--- config.mk ---
export PLATFORM = ihp-sg13g2
export DESIGN_NAME = intr_ctrl
export DESIGN_NICKNAME = d
export VERILOG_FILES = /design/src/rtl/intr_pkg.sv /design/src/rtl/intr_ctrl_prio.sv /design/src/rtl/intr_ctrl.sv
export SDC_FILE = /design/constraint.sdc
export NUM_CORES = 1
export LEC_CHECK = 0
export ABC_AREA = 1
export BUFFER_PORTS_ARGS = -buffer_cell sg13g2_buf_1
export CAP_MARGIN = 15
export CORE_MARGIN = 24
export CORE_UTILIZATION = 45
export CTS_CLUSTER_DIAMETER = 40
export DETAILED_ROUTE_END_ITERATION = 12
export PLACE_DENSITY = 0.8
export SLEW_MARGIN = 20
export SYNTH_ARGS = -nofsm -noshare
export SYNTH_HDL_FRONTEND = slang
export SYNTH_SLANG_ARGS = --single-unit
--- constraint.sdc ---
create_clock -name clk -period 1.03 [get_ports clk]
set_input_delay 0.0515 -clock clk [delete_from_list [all_inputs] [get_ports clk]]
set_output_delay 0.0515 -clock clk [all_outputs]
set_load 0.02 [all_outputs]
--- src/rtl/intr_pkg.sv ---
// Shared definitions for the interrupt controller.
//   - Register offsets relative to the block base address.
//   - CTRL and INSVC bit positions.
//   - Source index width (enough for up to 32 sources).
//   - Encodings for the request/service FSM states.
package intr_pkg;

  localparam int OFF_PENDING = 'h0;
  localparam int OFF_ENABLE  = 'h4;
  localparam int OFF_CTRL    = 'h8;
  localparam int OFF_INSVC   = 'hC;

  localparam int CTRL_GIE_BIT    = 0;
  localparam int INSVC_VALID_BIT = 31;

  localparam int IDX_W = 5;

  typedef enum logic [1:0] {
    IDLE = 2'd0,
    REQ  = 2'd1,
    SVC  = 2'd2
  } intrState_t;

endpackage

--- src/rtl/intr_ctrl_prio.sv ---
// PriorityEncoder: returns the lowest-index set bit of req.
// Ports:
//   req   - request vector, NUM_SRC bits
//   index - index of the lowest set bit (0 when none is set)
//   valid - high when any bit of req is set
module PriorityEncoder
  import intr_pkg::*;
#(
  parameter int NUM_SRC = 8
) (
  input  logic [NUM_SRC-1:0] req,
  output logic [IDX_W-1:0]   index,
  output logic               valid
);

  // Scan from the top so the last assignment is the lowest set bit.
  always_comb begin
    index = '0;
    valid = 1'b0;
    for (int i = NUM_SRC - 1; i >= 0; i--) begin
      if (req[i]) begin
        index = IDX_W'(i);
        valid = 1'b1;
      end
    end
  end

endmodule

--- src/rtl/intr_ctrl.sv ---
// intr_ctrl: memory-mapped interrupt controller with edge/level sources,
// a lowest-index-first arbiter and a single (non-nested) service slot.
// Ports:
//   clk        - sole clock, rising edge
//   reset      - asynchronous active-low reset
//   src        - interrupt sources (synchronous to clk)
//   memAddrBus - CPU bus address
//   weBus      - CPU write strobe
//   reBus      - CPU read strobe
//   dataBusOut - CPU write data
//   dataBusIn  - read data (zero unless reBus and address hit)
//   intaAck    - CPU has vectored to the interrupt (one-cycle pulse)
//   reti       - CPU returned from the interrupt (one-cycle pulse)
//   inta       - interrupt request to the CPU
//   idn        - id of the requesting / in-service source
module intr_ctrl
  import intr_pkg::*;
#(
  parameter int                 DBITS     = 32,
  parameter int                 NUM_SRC   = 8,
  parameter logic [NUM_SRC-1:0] EDGE_MASK = {NUM_SRC{1'b1}},
  parameter logic [DBITS-1:0]   BASE_ADDR = 32'hF0000100,
  parameter logic [DBITS-1:0]   IDN_BASE  = 32'h0
) (
  input  logic               clk,
  input  logic               reset,
  input  logic [NUM_SRC-1:0] src,
  input  logic [DBITS-1:0]   memAddrBus,
  input  logic               weBus,
  input  logic               reBus,
  input  logic [DBITS-1:0]   dataBusOut,
  output logic [DBITS-1:0]   dataBusIn,
  input  logic               intaAck,
  input  logic               reti,
  output logic               inta,
  output logic [DBITS-1:0]   idn
);

  logic [NUM_SRC-1:0] srcReg, srcPrevReg;
  logic [NUM_SRC-1:0] pendingReg, pendingNext;
  logic [NUM_SRC-1:0] enableReg;
  logic               gieReg;
  intrState_t         stateReg, stateNext;
  logic [IDX_W-1:0]   curIdxReg;
  logic [DBITS-1:0]   idnReg;

  logic hitPending, hitEnable, hitCtrl, hitInsvc;
  logic ackFire, loadReq;
  logic [NUM_SRC-1:0] riseMask, w1cMask, ackMask, candReq;
  logic [IDX_W-1:0]   candIdx;
  logic               candValid;
  logic [DBITS-1:0]   insvcWord;
  logic               unusedData;

  assign hitPending = (memAddrBus == BASE_ADDR + DBITS'(OFF_PENDING));
  assign hitEnable  = (memAddrBus == BASE_ADDR + DBITS'(OFF_ENABLE));
  assign hitCtrl    = (memAddrBus == BASE_ADDR + DBITS'(OFF_CTRL));
  assign hitInsvc   = (memAddrBus == BASE_ADDR + DBITS'(OFF_INSVC));

  // Only the low NUM_SRC bits (and the GIE bit) of write data are used.
  assign unusedData = ^dataBusOut;

  // Edge detection works on the registered copy of src, which is what
  // gives the two-cycle src -> pending -> inta latency.
  assign riseMask = srcReg & ~srcPrevReg;
  assign ackFire  = (stateReg == REQ) && intaAck;
  assign w1cMask  = (weBus && hitPending) ? dataBusOut[NUM_SRC-1:0] : '0;
  assign ackMask  = ackFire ? (NUM_SRC'(1) << curIdxReg) : '0;

  // Per-source pending logic: edge bits are sticky with set-over-clear
  // priority; level bits just follow the registered source.
  generate
    for (genvar gi = 0; gi < NUM_SRC; gi++) begin : genPending
      if (EDGE_MASK[gi]) begin : genEdge
        assign pendingNext[gi] = riseMask[gi] |
                                 (pendingReg[gi] & ~(w1cMask[gi] | ackMask[gi]));
      end else begin : genLevel
        assign pendingNext[gi] = srcReg[gi];
      end
    end
  endgenerate

  assign candReq = pendingReg & enableReg;

  PriorityEncoder #(
    .NUM_SRC(NUM_SRC)
  ) uPrio (
    .req  (candReq),
    .index(candIdx),
    .valid(candValid)
  );

  // Request FSM. Once in REQ the latched source is committed: masking or
  // clearing it afterwards does not withdraw the request.
  always_comb begin
    stateNext = stateReg;
    case (stateReg)
      IDLE:    if (gieReg && candValid) stateNext = REQ;
      REQ:     if (intaAck)             stateNext = SVC;
      SVC:     if (reti)                stateNext = IDLE;
      default:                          stateNext = IDLE;
    endcase
  end

  assign loadReq = (stateReg == IDLE) && (stateNext == REQ);

  always_ff @(posedge clk or negedge reset) begin
    if (!reset) begin
      srcReg     <= '0;
      srcPrevReg <= '0;
      pendingReg <= '0;
      enableReg  <= '0;
      gieReg     <= 1'b0;
      stateReg   <= IDLE;
      curIdxReg  <= '0;
      idnReg     <= IDN_BASE;
    end else begin
      srcReg     <= src;
      srcPrevReg <= srcReg;
      pendingReg <= pendingNext;
      stateReg   <= stateNext;
      if (weBus && hitEnable) enableReg <= dataBusOut[NUM_SRC-1:0];
      if (weBus && hitCtrl)   gieReg    <= dataBusOut[CTRL_GIE_BIT];
      if (loadReq) begin
        curIdxReg <= candIdx;
        idnReg    <= IDN_BASE + DBITS'(candIdx);
      end
    end
  end

  // INSVC reports the index only while a source is actually in service.
  always_comb begin
    insvcWord = '0;
    if (stateReg == SVC) begin
      insvcWord[INSVC_VALID_BIT] = 1'b1;
      insvcWord[IDX_W-1:0]       = curIdxReg;
    end
  end

  always_comb begin
    dataBusIn = '0;
    if (reBus) begin
      if (hitPending)     dataBusIn = DBITS'(pendingReg);
      else if (hitEnable) dataBusIn = DBITS'(enableReg);
      else if (hitCtrl)   dataBusIn = DBITS'(gieReg);
      else if (hitInsvc)  dataBusIn = insvcWord;
    end
  end

  assign inta = (stateReg == REQ);
  assign idn  = idnReg;

endmodule

==> results of run 1 <==
Yosys cell counts:
cell type / number / area share
nor3_2: 1 / 0.0041
nor3_1: 2 / 0.0046
buf_8: 1 / 0.0060
a21o_1: 1 / 0.0032
tielo: 1 / 0.0018
inv_1: 34 / 0.047
or2_1: 1 / 0.0023
nor2_1: 13 / 0.024
nand2_2: 9 / 0.025
nand3_1: 5 / 0.012
nor2b_1: 6 / 0.014
o21ai_1: 16 / 0.037
a21oi_1: 18 / 0.041
nand2_1: 70 / 0.13
dfrbpq_1: 38 / 0.47
buf_1: 52 / 0.096
and3_1: 1 / 0.0032
and2_1: 4 / 0.0092
inv_2: 2 / 0.0037
nor2_2: 15 / 0.041
nand2b_1: 9 / 0.021
inv_4: 1 / 0.0028
worst max-delay path, cell delays in order, from the launching register on:
cell      delay [ns]
dfrbpq_1        0.18
inv_2           0.04
nand2_2         0.07
nor3_2          0.09
buf_1           0.09
nand3_1         0.08
nand2_1         0.05
nor2_1          0.04
a21oi_1         0.07
buf_2           0.12
metal layers:
metal	GRT usage	part of all wire
Metal5	0	0
Metal4	0	0.029
Metal3	0.0918	0.42
Metal2	0.164	0.55
flip-flops by register name (all words and copies together), names as in the netlist:
signal / flops
srcPrevReg: 8
curIdxReg: 3
stateReg: 2
pendingReg: 8
enableReg: 8
srcReg: 8
gieReg: 1
power groups by stage:
stage / combinational, mW / sequential, mW / clock, mW
6_report: 0.243 / 1.96 / 0.630
5_1_grt: 0.266 / 1.96 / 0.713
4_1_cts: 0.222 / 1.96 / 0.653
3_5_place_dp: 0.188 / 1.98 / 0
3_3_place_gp: 0.184 / 1.98 / 0
2_1_floorplan: 0.146 / 1.98 / 0
through the flow:
step                setup TNS [ns]  hold slack [ns]  power (mW)  worst slack [ns]
finish                      -0.173           0.0255        2.83           -0.0698
global route                 -1.18           0.0163        2.94            -0.171
CTS                         -0.132          0.00513        2.84           -0.0510
detailed placement          -0.610            0.136        2.17           -0.0911
global placement            -0.242            0.135        2.17           -0.0315
floorplan                        0           0.0837        2.13            0.0702
layout by cell type, fill, tap and decap left out:
master         instances
inv_2                  4
buf_8                  6
and2_1                 3
buf_1                 76
nor2_2                18
inv_4                  1
nor3_1                 1
nand2_2               31
or2_1                  1
and3_1                 1
buf_4                 10
nand2_1               48
a21o_1                 1
nor3_2                 2
o21ai_1               16
dfrbpq_1              37
and2_2                 1
tielo                 52
nand3_1                5
inv_1                 34
buf_2                 15
dlygate4sd3_1         11
dfrbpq_2               1
nor2_1                10
a21oi_1               17
a21oi_2                1
nor2b_1                6
nand2b_1               9
final cells by class:
class,count,area (um^2)
clock buffers,9,131
clock inverters,2,10.9
fillers,465,3260
inverters,37,214
multi-input cells,171,1560
flip-flops and latches,38,1860
tie cells,52,377
repair buffers,109,1020
how the worst max path moves through the flow:
stage,from,end,cells past startpoint
final,stateReg[0],dataBusIn[0],9
after global routing,stateReg[0],dataBusIn[0],9
after CTS,memAddrBus[30],dataBusIn[2],14
after detailed placement,memAddrBus[31],dataBusIn[2],14
after global placement,memAddrBus[31],dataBusIn[1],14
after floorplan,memAddrBus[22],enableReg[0],10
cells by family after synthesis:
family / after synthesis / synth area share
AND/OR/NAND/NOR: 136 / 0.289
buffers and inverters: 90 / 0.155
flip-flops: 38 / 0.473
AO/OA/AOI/OAI: 35 / 0.0815
other: 1 / 0.00184
what timing repair did:
item | in CTS | in global routing
hold buffers | 11 | 0
setup endpoints to repair | 9 | 19
pin swaps | 11 | 4
hold endpoints to repair | 11 | 0
setup buffers | 18 | 6
gates resized for setup | 20 | 31
==> reports/metrics.csv, run 1 <==
metric;value;unit
status;finished, violations left;
failing checks;setup timing;
clock latency on the worst-skew pair;0.22;ns
# nets final;496;
Fmax achieved;0.909;GHz
fraction of final layout cells sized beyond drive strength 1;0.215;
H-tree levels;3;
clock power share;0.222;
Switch Pwr;0.466;mW
Setup Skew;0.00343;ns
cts bufs inserted;9;
cell count of the worst reg-to-reg path;8;
largest net degree at the start of global routing;9;
post-layout min period;1.10;ns
gpl congestion;0.590;
max cap viols;0;
Layout area overhead;31.6;%
Leakage;231;nW
Distinct cells, synth;22;
Hold Crit Class;input pin to register;
CTS sink cnt;38;
GRT Util Overall;0.0617;
Clock Path Buffers;2;
Post-Syn Area;0.00394;mm^2
wire per inst;22.4;um
Crit Path Class;register to output port;
CTS tree;done;
count of final setup violators;4;
initial antenna violation count;0;
Total Wirelength;9.37;mm
sequential power share;0.692;
Max Slew Vio Count;0;
Root Buffer;buf_4;
slew at the pin with the worst max-slew slack;0.215;ns
combinational share of power;0.086;
sw frac;0.164;
initial core utilization;0.466;
Core Util, Final;0.614;
vias;1946;
relative slew slack;0.914;
non-filler cells, final;418;
Top Ports;143;
drt initial violations;104;
post-route cell area;0.00518;mm^2
Routed Antenna Nets;0;
PnR worst setup slack;-0.0698;ns
crit-path max FO;2;
Data required, critical path;0.98;ns
Cell Int Power;2.37;mW
Worst setup EP type;output port;
worst vdd ir;9.82;mV
HPWL after DPL;7.63;mm
post-placement cell count;377;
total core area;0.00845;mm^2
Tcrit/Tclk final;1.07;
Pwr per Cell Area;547;mW/mm^2
DRC;0;
DR vias/cell;4.66;
hold path endpoint;enableReg[6];
Setup crit start kind;register;
die area;0.0200;mm^2
global-route wire length before repair;13.4;mm
Critical R2R Launch;stateReg[0];
final hold violations;0;
Inserted Diodes;0;
synthesis-stage register bit count;38;
# Taps;0;
Metal4 wire length;268;um
I/O Buffers;66;
synthesis warning total;1;
WL Metal2;5.18;mm
gr ovfl total;0;
std cell rows;24;
unrepaired setup endpoints after global routing;true;
Pre-antenna DRT Iters;4;
Hold Path Depth;3;
Crit path arrival time;1.05;ns
Metal3 wire len;3.92;mm
hold path start;dataBusOut[6];
worst flop-to-flop path endpoint;pendingReg[6];
R2R Setup Slk;0.08;ns
max-fanout violation count;0;
Die Y-Extent;142;um
Mean Syn Cell Area;13.1;um^2
Die X;142;um
Cell Area, Placed;0.00451;mm^2
Clk pin slew, worst setup/hold paths;0.04;ns
register area share after synthesis;0.473;
vias in the first global route;1950;
Gate Count Post-Synth;300;
Note: power is estimated with default switching activity, not from simulation.
==> run 2, diff against run 1 <==
--- a/config.mk
+++ b/config.mk
@@ -10,8 +10,10 @@
 export CAP_MARGIN = 15
 export CORE_MARGIN = 24
 export CORE_UTILIZATION = 45
+export CTS_BUF_LIST = sg13g2_buf_16
 export CTS_CLUSTER_DIAMETER = 40
 export DETAILED_ROUTE_END_ITERATION = 12
+export MAX_ROUTING_LAYER = Metal4
 export PLACE_DENSITY = 0.8
 export SLEW_MARGIN = 20
 export SYNTH_ARGS = -nofsm -noshare
==> constraint.sdc (replaced) <==
create_clock -name clk -period 1.2 [get_ports clk]
set_input_delay 0.06 -clock clk [delete_from_list [all_inputs] [get_ports clk]]
set_output_delay 0.06 -clock clk [all_outputs]
set_load 0.02 [all_outputs]
==> run 2 against run 1 <==
The flow now finishes without violations. Critical path depth up 3. Sequential cell count unchanged. Sequential share of layout area up 0.46 points. Non-clock buffer count down 19. Worst hold slack better by 0.022 ns.
==> reports/metrics.csv, run 2 (synthesized netlist as in run 1, its figures left out) <==
metric;value;unit;change
status;complete, no violations;;
Inserted Diodes;0;;unchanged
pre-CTS setup slack;0.0502;ns;+0.141 ns
Top Ports;143;;unchanged
Metal3 wire len;3.91;mm;-0.33%
post-route cell area;0.00511;mm^2;-1.4%
Layout area overhead;29.8;%;
vias in the first global route;1872;;-4.0%
max cap viols;0;;unchanged
Pre-antenna DRT Iters;4;;unchanged
cts bufs inserted;9;;unchanged
I/O Buffers;66;;unchanged
DR vias/cell;4.77;;+2.6%
Setup crit start kind;input pin;;
std cell rows;24;;unchanged
Crit Path Class;input pin to output port;;
largest net degree at the start of global routing;9;;unchanged
Core Util, Final;0.605;;-0.00838
fraction of final layout cells sized beyond drive strength 1;0.140;;-0.0750
Root Buffer;buf_16;;
# nets final;477;;-3.8%
Die X;142;um;unchanged
Tcrit/Tclk final;0.924;;
post-layout min period;1.11;ns;
Hold Crit Class;input pin to register;;
post-placement cell count;373;;-1.1%
CTS tree;done;;
Total Wirelength;9.29;mm;-0.84%
DRC;0;;unchanged
initial core utilization;0.466;;unchanged
Leakage;239;nW;+3.4%
gpl congestion;0.740;;+26%
worst vdd ir;6.85;mV;-30%
vias;1905;;-2.1%
most common cell after layout, fill and taps aside;buf_1;;
GRT Util Overall;0.0867;;+0.0250
Die Y-Extent;142;um;unchanged
Clock Path Buffers;2;;unchanged
Worst setup EP type;output port;;
Data required, critical path;1.14;ns;+0.16 ns
global-route wire length before repair;13.4;mm;about the same
Pwr per Cell Area;661;mW/mm^2;+21%
Metal4 wire length;354;um;+32%
fillcell total;460;;-1.1%
# Taps;0;;unchanged
drt initial violations;134;;+29%
Setup Skew;0.00286;ns;-0.000574 ns
most frequent cells in the layout;69 x buf_1, 67 x nand2_1, 52 x tielo;;
relative slew slack;0.912;;-0.00252
setup_tns;0;ns;+0.173 ns
CTS sink cnt;38;;unchanged
wire per inst;23.3;um;+3.9%
crit-path max FO;6;;+4
area occupied by registers;0.00186;mm^2;about the same
area of the multi-input gates;0.00148;mm^2;-5.5%
DR top layer;Metal4;;
Fmax achieved;0.902;GHz;
Clk pin slew, worst setup/hold paths;0.02;ns;-0.02 ns
Routed Antenna Nets;0;;unchanged
slew at the pin with the worst max-slew slack;0.221;ns;+0.00631 ns
initial antenna violation count;0;;unchanged
clock latency on the worst-skew pair;0.16;ns;-0.06 ns
Cell Area, Placed;0.00447;mm^2;-0.88%
non-filler cells, final;399;;-4.5%
PnR worst setup slack;0.0913;ns;+0.161 ns
total core area;0.00845;mm^2;unchanged
final hold violations;0;;unchanged
Max Slew Vio Count;0;;unchanged
Crit path arrival time;1.05;ns;about the same
count of final setup violators;0;;-4
die area;0.0200;mm^2;unchanged
worst hold margin;0.0479;ns;+0.0224 ns
HPWL after DPL;7.71;mm;+1.0%
unrepaired setup endpoints after global routing;true;;
total power;3.38;mW;+19%
H-tree levels;3;;unchanged
gr ovfl total;0;;unchanged
max-fanout violation count;0;;unchanged
WL Metal2;5.03;mm;-3.0%
-- run 2: per-layer routing --
metal | vias up | track usage
Metal3 | 54 | 0.0918
Metal2 | 813 | 0.164
Metal5 | - | -
Metal1 | 1038 | -
Metal4 | 0 | 0.00258
-- run 2: worst paths after layout --
check                                    start            end  slack, ns  depth (start not counted)
worst min register to register       srcReg[6]  srcPrevReg[6]       0.20                          0
max in group asynchronous                reset   curIdxReg[2]       0.64                          3
min in group asynchronous                reset      srcReg[7]       0.19                          1
worst min-delay path                      reti    stateReg[1]       0.05                          2
worst max register to register   pendingReg[7]   curIdxReg[0]       0.18                          6
worst max-delay path            memAddrBus[22]   dataBusIn[7]       0.09                         12
-- run 2: layout make-up --
class                      count  share of cell area
clock buffer                   9              0.0798
clock inverter                 2             0.00213
inverter                      37              0.0415
multi-input combinational    171               0.289
sequential                    38               0.364
tie                           52              0.0738
timing repair buffer          90               0.149
-- run 2: timing repair --
item,4_1_cts,5_1_grt
setup buffers,0,7
endpoints found under the hold margin,8,0
hold buffers,8,0
gates resized for setup,1,15
pin swaps,0,4
endpoints found under the setup margin,2,8
-- run 2: critical path, stage by stage --
cell     delay, ns
buf_1         0.06
nor2_2        0.07
nand2_2       0.06
nor2_2        0.06
nand2_2       0.05
nor2_2        0.09
nand2_2       0.08
nor2_2        0.13
buf_2         0.13
nand2_1       0.06
a21oi_1       0.09
buf_2         0.12
-- run 2: where the power goes --
part | total, mW | internal, mW | switching [mW]
sequential | 1.69 | 1.69 | 0.00473
clock | 1.50 | 1.09 | 0.408
combinational | 0.190 | 0.0600 | 0.130
total | 3.38 | 2.84 | 0.543
==> run 3, diff against run 2 <==
--- a/config.mk
+++ b/config.mk
@@ -7,12 +7,12 @@
 export LEC_CHECK = 0
 export ABC_AREA = 1
 export BUFFER_PORTS_ARGS = -buffer_cell sg13g2_buf_1
-export CAP_MARGIN = 15
 export CORE_MARGIN = 24
 export CORE_UTILIZATION = 45
 export CTS_BUF_LIST = sg13g2_buf_16
 export CTS_CLUSTER_DIAMETER = 40
 export DETAILED_ROUTE_END_ITERATION = 12
+export GPL_TIMING_DRIVEN = 0
 export MAX_ROUTING_LAYER = Metal4
 export PLACE_DENSITY = 0.8
 export SLEW_MARGIN = 20
==> run 3 against run 2 <==
Critical path depth increased by 1. Routed wire length increased by 4.3%. Global-route usage increased by 0.51 points. Total power increased by 0.96%. Maximum frequency decreased by 1.1%. Clock power about the same. Critical path type unchanged.
==> reports/metrics.csv, run 3 (synthesized netlist as in run 1, its figures left out) <==
metric;value;unit;change
wire per inst;21.4;um;-7.9%
max cap viols;0;;unchanged
Clk pin slew, worst setup/hold paths;0.02;ns;about the same
HPWL after DPL;8.02;mm;+4.0%
most common cell after layout, fill and taps aside;buf_1;;
Data required, critical path;1.14;ns;about the same
Setup Skew;0.00143;ns;-0.00142 ns
status;complete, no violations;;
Hold Crit Class;input pin to register;;
cts bufs inserted;9;;unchanged
I/O Buffers;66;;unchanged
Leakage;212;nW;-11%
Root Buffer;buf_16;;
fraction of final layout cells sized beyond drive strength 1;0.133;;-0.00761
gpl congestion;0.743;;+0.31%
Max Slew Vio Count;0;;unchanged
Worst setup EP type;output port;;
worst vdd ir;7.29;mV;+6.4%
std cell rows;24;;unchanged
GRT Util Overall;0.0918;;+0.00509
crit-path max FO;6;;unchanged
post-placement cell count;424;;+14%
Crit path arrival time;1.06;ns;about the same
WL Metal2;5.17;mm;+2.9%
final hold violations;0;;unchanged
gr ovfl total;0;;unchanged
CTS tree;done;;
DR vias/cell;4.50;;-5.8%
Inserted Diodes;0;;unchanged
slew at the pin with the worst max-slew slack;0.296;ns;+0.0754 ns
initial core utilization;0.466;;unchanged
PnR worst setup slack;0.0789;ns;-0.0123 ns
clock latency on the worst-skew pair;0.16;ns;about the same
Pwr per Cell Area;612;mW/mm^2;-7.4%
Setup crit start kind;input pin;;
Fmax achieved;0.892;GHz;-1.1%
Routed Antenna Nets;0;;unchanged
max-fanout violation count;0;;unchanged
Crit Path Class;input pin to output port;;
# nets final;530;;+11%
total core area;0.00845;mm^2;unchanged
non-filler cells, final;452;;+13%
worst hold margin;0.0465;ns;-0.00146 ns
post-route cell area;0.00558;mm^2;+9.0%
vias in the first global route;2058;;+9.9%
H-tree levels;3;;unchanged
relative slew slack;0.882;;-0.0301
Clock Path Buffers;2;;unchanged
Cell Area, Placed;0.00484;mm^2;+8.2%
Tcrit/Tclk final;0.934;;+0.0103
# Taps;0;;unchanged
Metal3 wire len;4.16;mm;+6.5%
fillcell total;446;;-3.0%
vias;2032;;+6.7%
post-layout min period;1.12;ns;+0.0123 ns
Metal4 wire length;357;um;+0.85%
Core Util, Final;0.660;;+0.0548
Pre-antenna DRT Iters;4;;unchanged
DRC;0;;unchanged
most frequent cells in the layout;122 x buf_1, 68 x nand2_1, 52 x tielo;;
Die Y-Extent;142;um;unchanged
Die X;142;um;unchanged
Total Wirelength;9.69;mm;+4.3%
unrepaired setup endpoints after global routing;true;;
die area;0.0200;mm^2;unchanged
largest net degree at the start of global routing;9;;unchanged
count of final setup violators;0;;unchanged
initial antenna violation count;0;;unchanged
drt initial violations;124;;-7.5%
Top Ports;143;;unchanged
global-route wire length before repair;14.2;mm;+6.4%
pre-CTS setup slack;-0.194;ns;-0.244 ns
CTS sink cnt;38;;unchanged
Layout area overhead;41.5;%;
==> run 3: final timing paths <==
kind	start	to	slack (ns)	cells after the start
min in group asynchronous	reset	pendingReg[7]	0.28	2
max	memAddrBus[30]	dataBusIn[6]	0.08	13
max reg2reg	enableReg[5]	curIdxReg[0]	0.19	7
max in group asynchronous	reset	srcPrevReg[0]	0.36	4
min reg2reg	srcReg[0]	srcPrevReg[0]	0.20	0
min	reti	stateReg[1]	0.05	2
==> run 3: worst max-delay path, cell delays in order <==
cell and delay [ns]:
buf_1 0.06, nand2_2 0.06, inv_2 0.03, nand2_2 0.05
nor2_2 0.07, nand2_2 0.05, nor2_2 0.12, nand2_2 0.09
nor2_2 0.11, buf_2 0.12, nand2_1 0.07, a21oi_2 0.09
buf_8 0.10
==> run 3: layer usage <==
| metal | up-vias | share of wire | track usage |
|---|---|---|---|
| Metal3 | 55 | 0.43 | 0.0986 |
| Metal4 | 0 | 0.037 | 0 |
| Metal5 | - | 0 | - |
| Metal2 | 832 | 0.53 | 0.175 |
| Metal1 | 1145 | - | - |
==> run 3: power breakdown <==
group / total, mW / internal [mW] / switching, mW
sequential: 1.69 / 1.69 / 0.00533
clock: 1.50 / 1.09 / 0.405
combinational: 0.224 / 0.0846 / 0.140
total: 3.41 / 2.86 / 0.551
==> run 3: area by class of cell <==
| class | instances | area (um^2) | area share |
|---|---|---|---|
| plain buffers | 53 | 401 | 0.0719 |
| clock inverters | 2 | 10.9 | 0.00195 |
| repair buffers | 90 | 797 | 0.143 |
| flip-flops and latches | 38 | 1860 | 0.334 |
| multi-input cells | 171 | 1500 | 0.269 |
| tie cells | 52 | 377 | 0.0677 |
| clock buffers | 9 | 408 | 0.0732 |
| inverters | 37 | 220 | 0.0394 |
==> run 3: per-stage QoR <==
| step | TNS, ns | total power, mW |
|---|---|---|
| 3_5_place_dp | -1.26 | 1.90 |
| 2_1_floorplan | 0 | 1.83 |
| 5_1_grt | -0.281 | 3.51 |
| 3_3_place_gp | 0 | 1.89 |
| 6_report | 0 | 3.41 |
| 4_1_cts | 0 | 3.41 |
==> run 3: what timing repair did <==
action                     in CTS  in global routing
pin swaps                       2                 13
hold endpoints to repair        8                  0
hold buffers                    8                  0
setup endpoints to repair       8                 14
resized for setup               2                 22
setup buffers                   3                  7
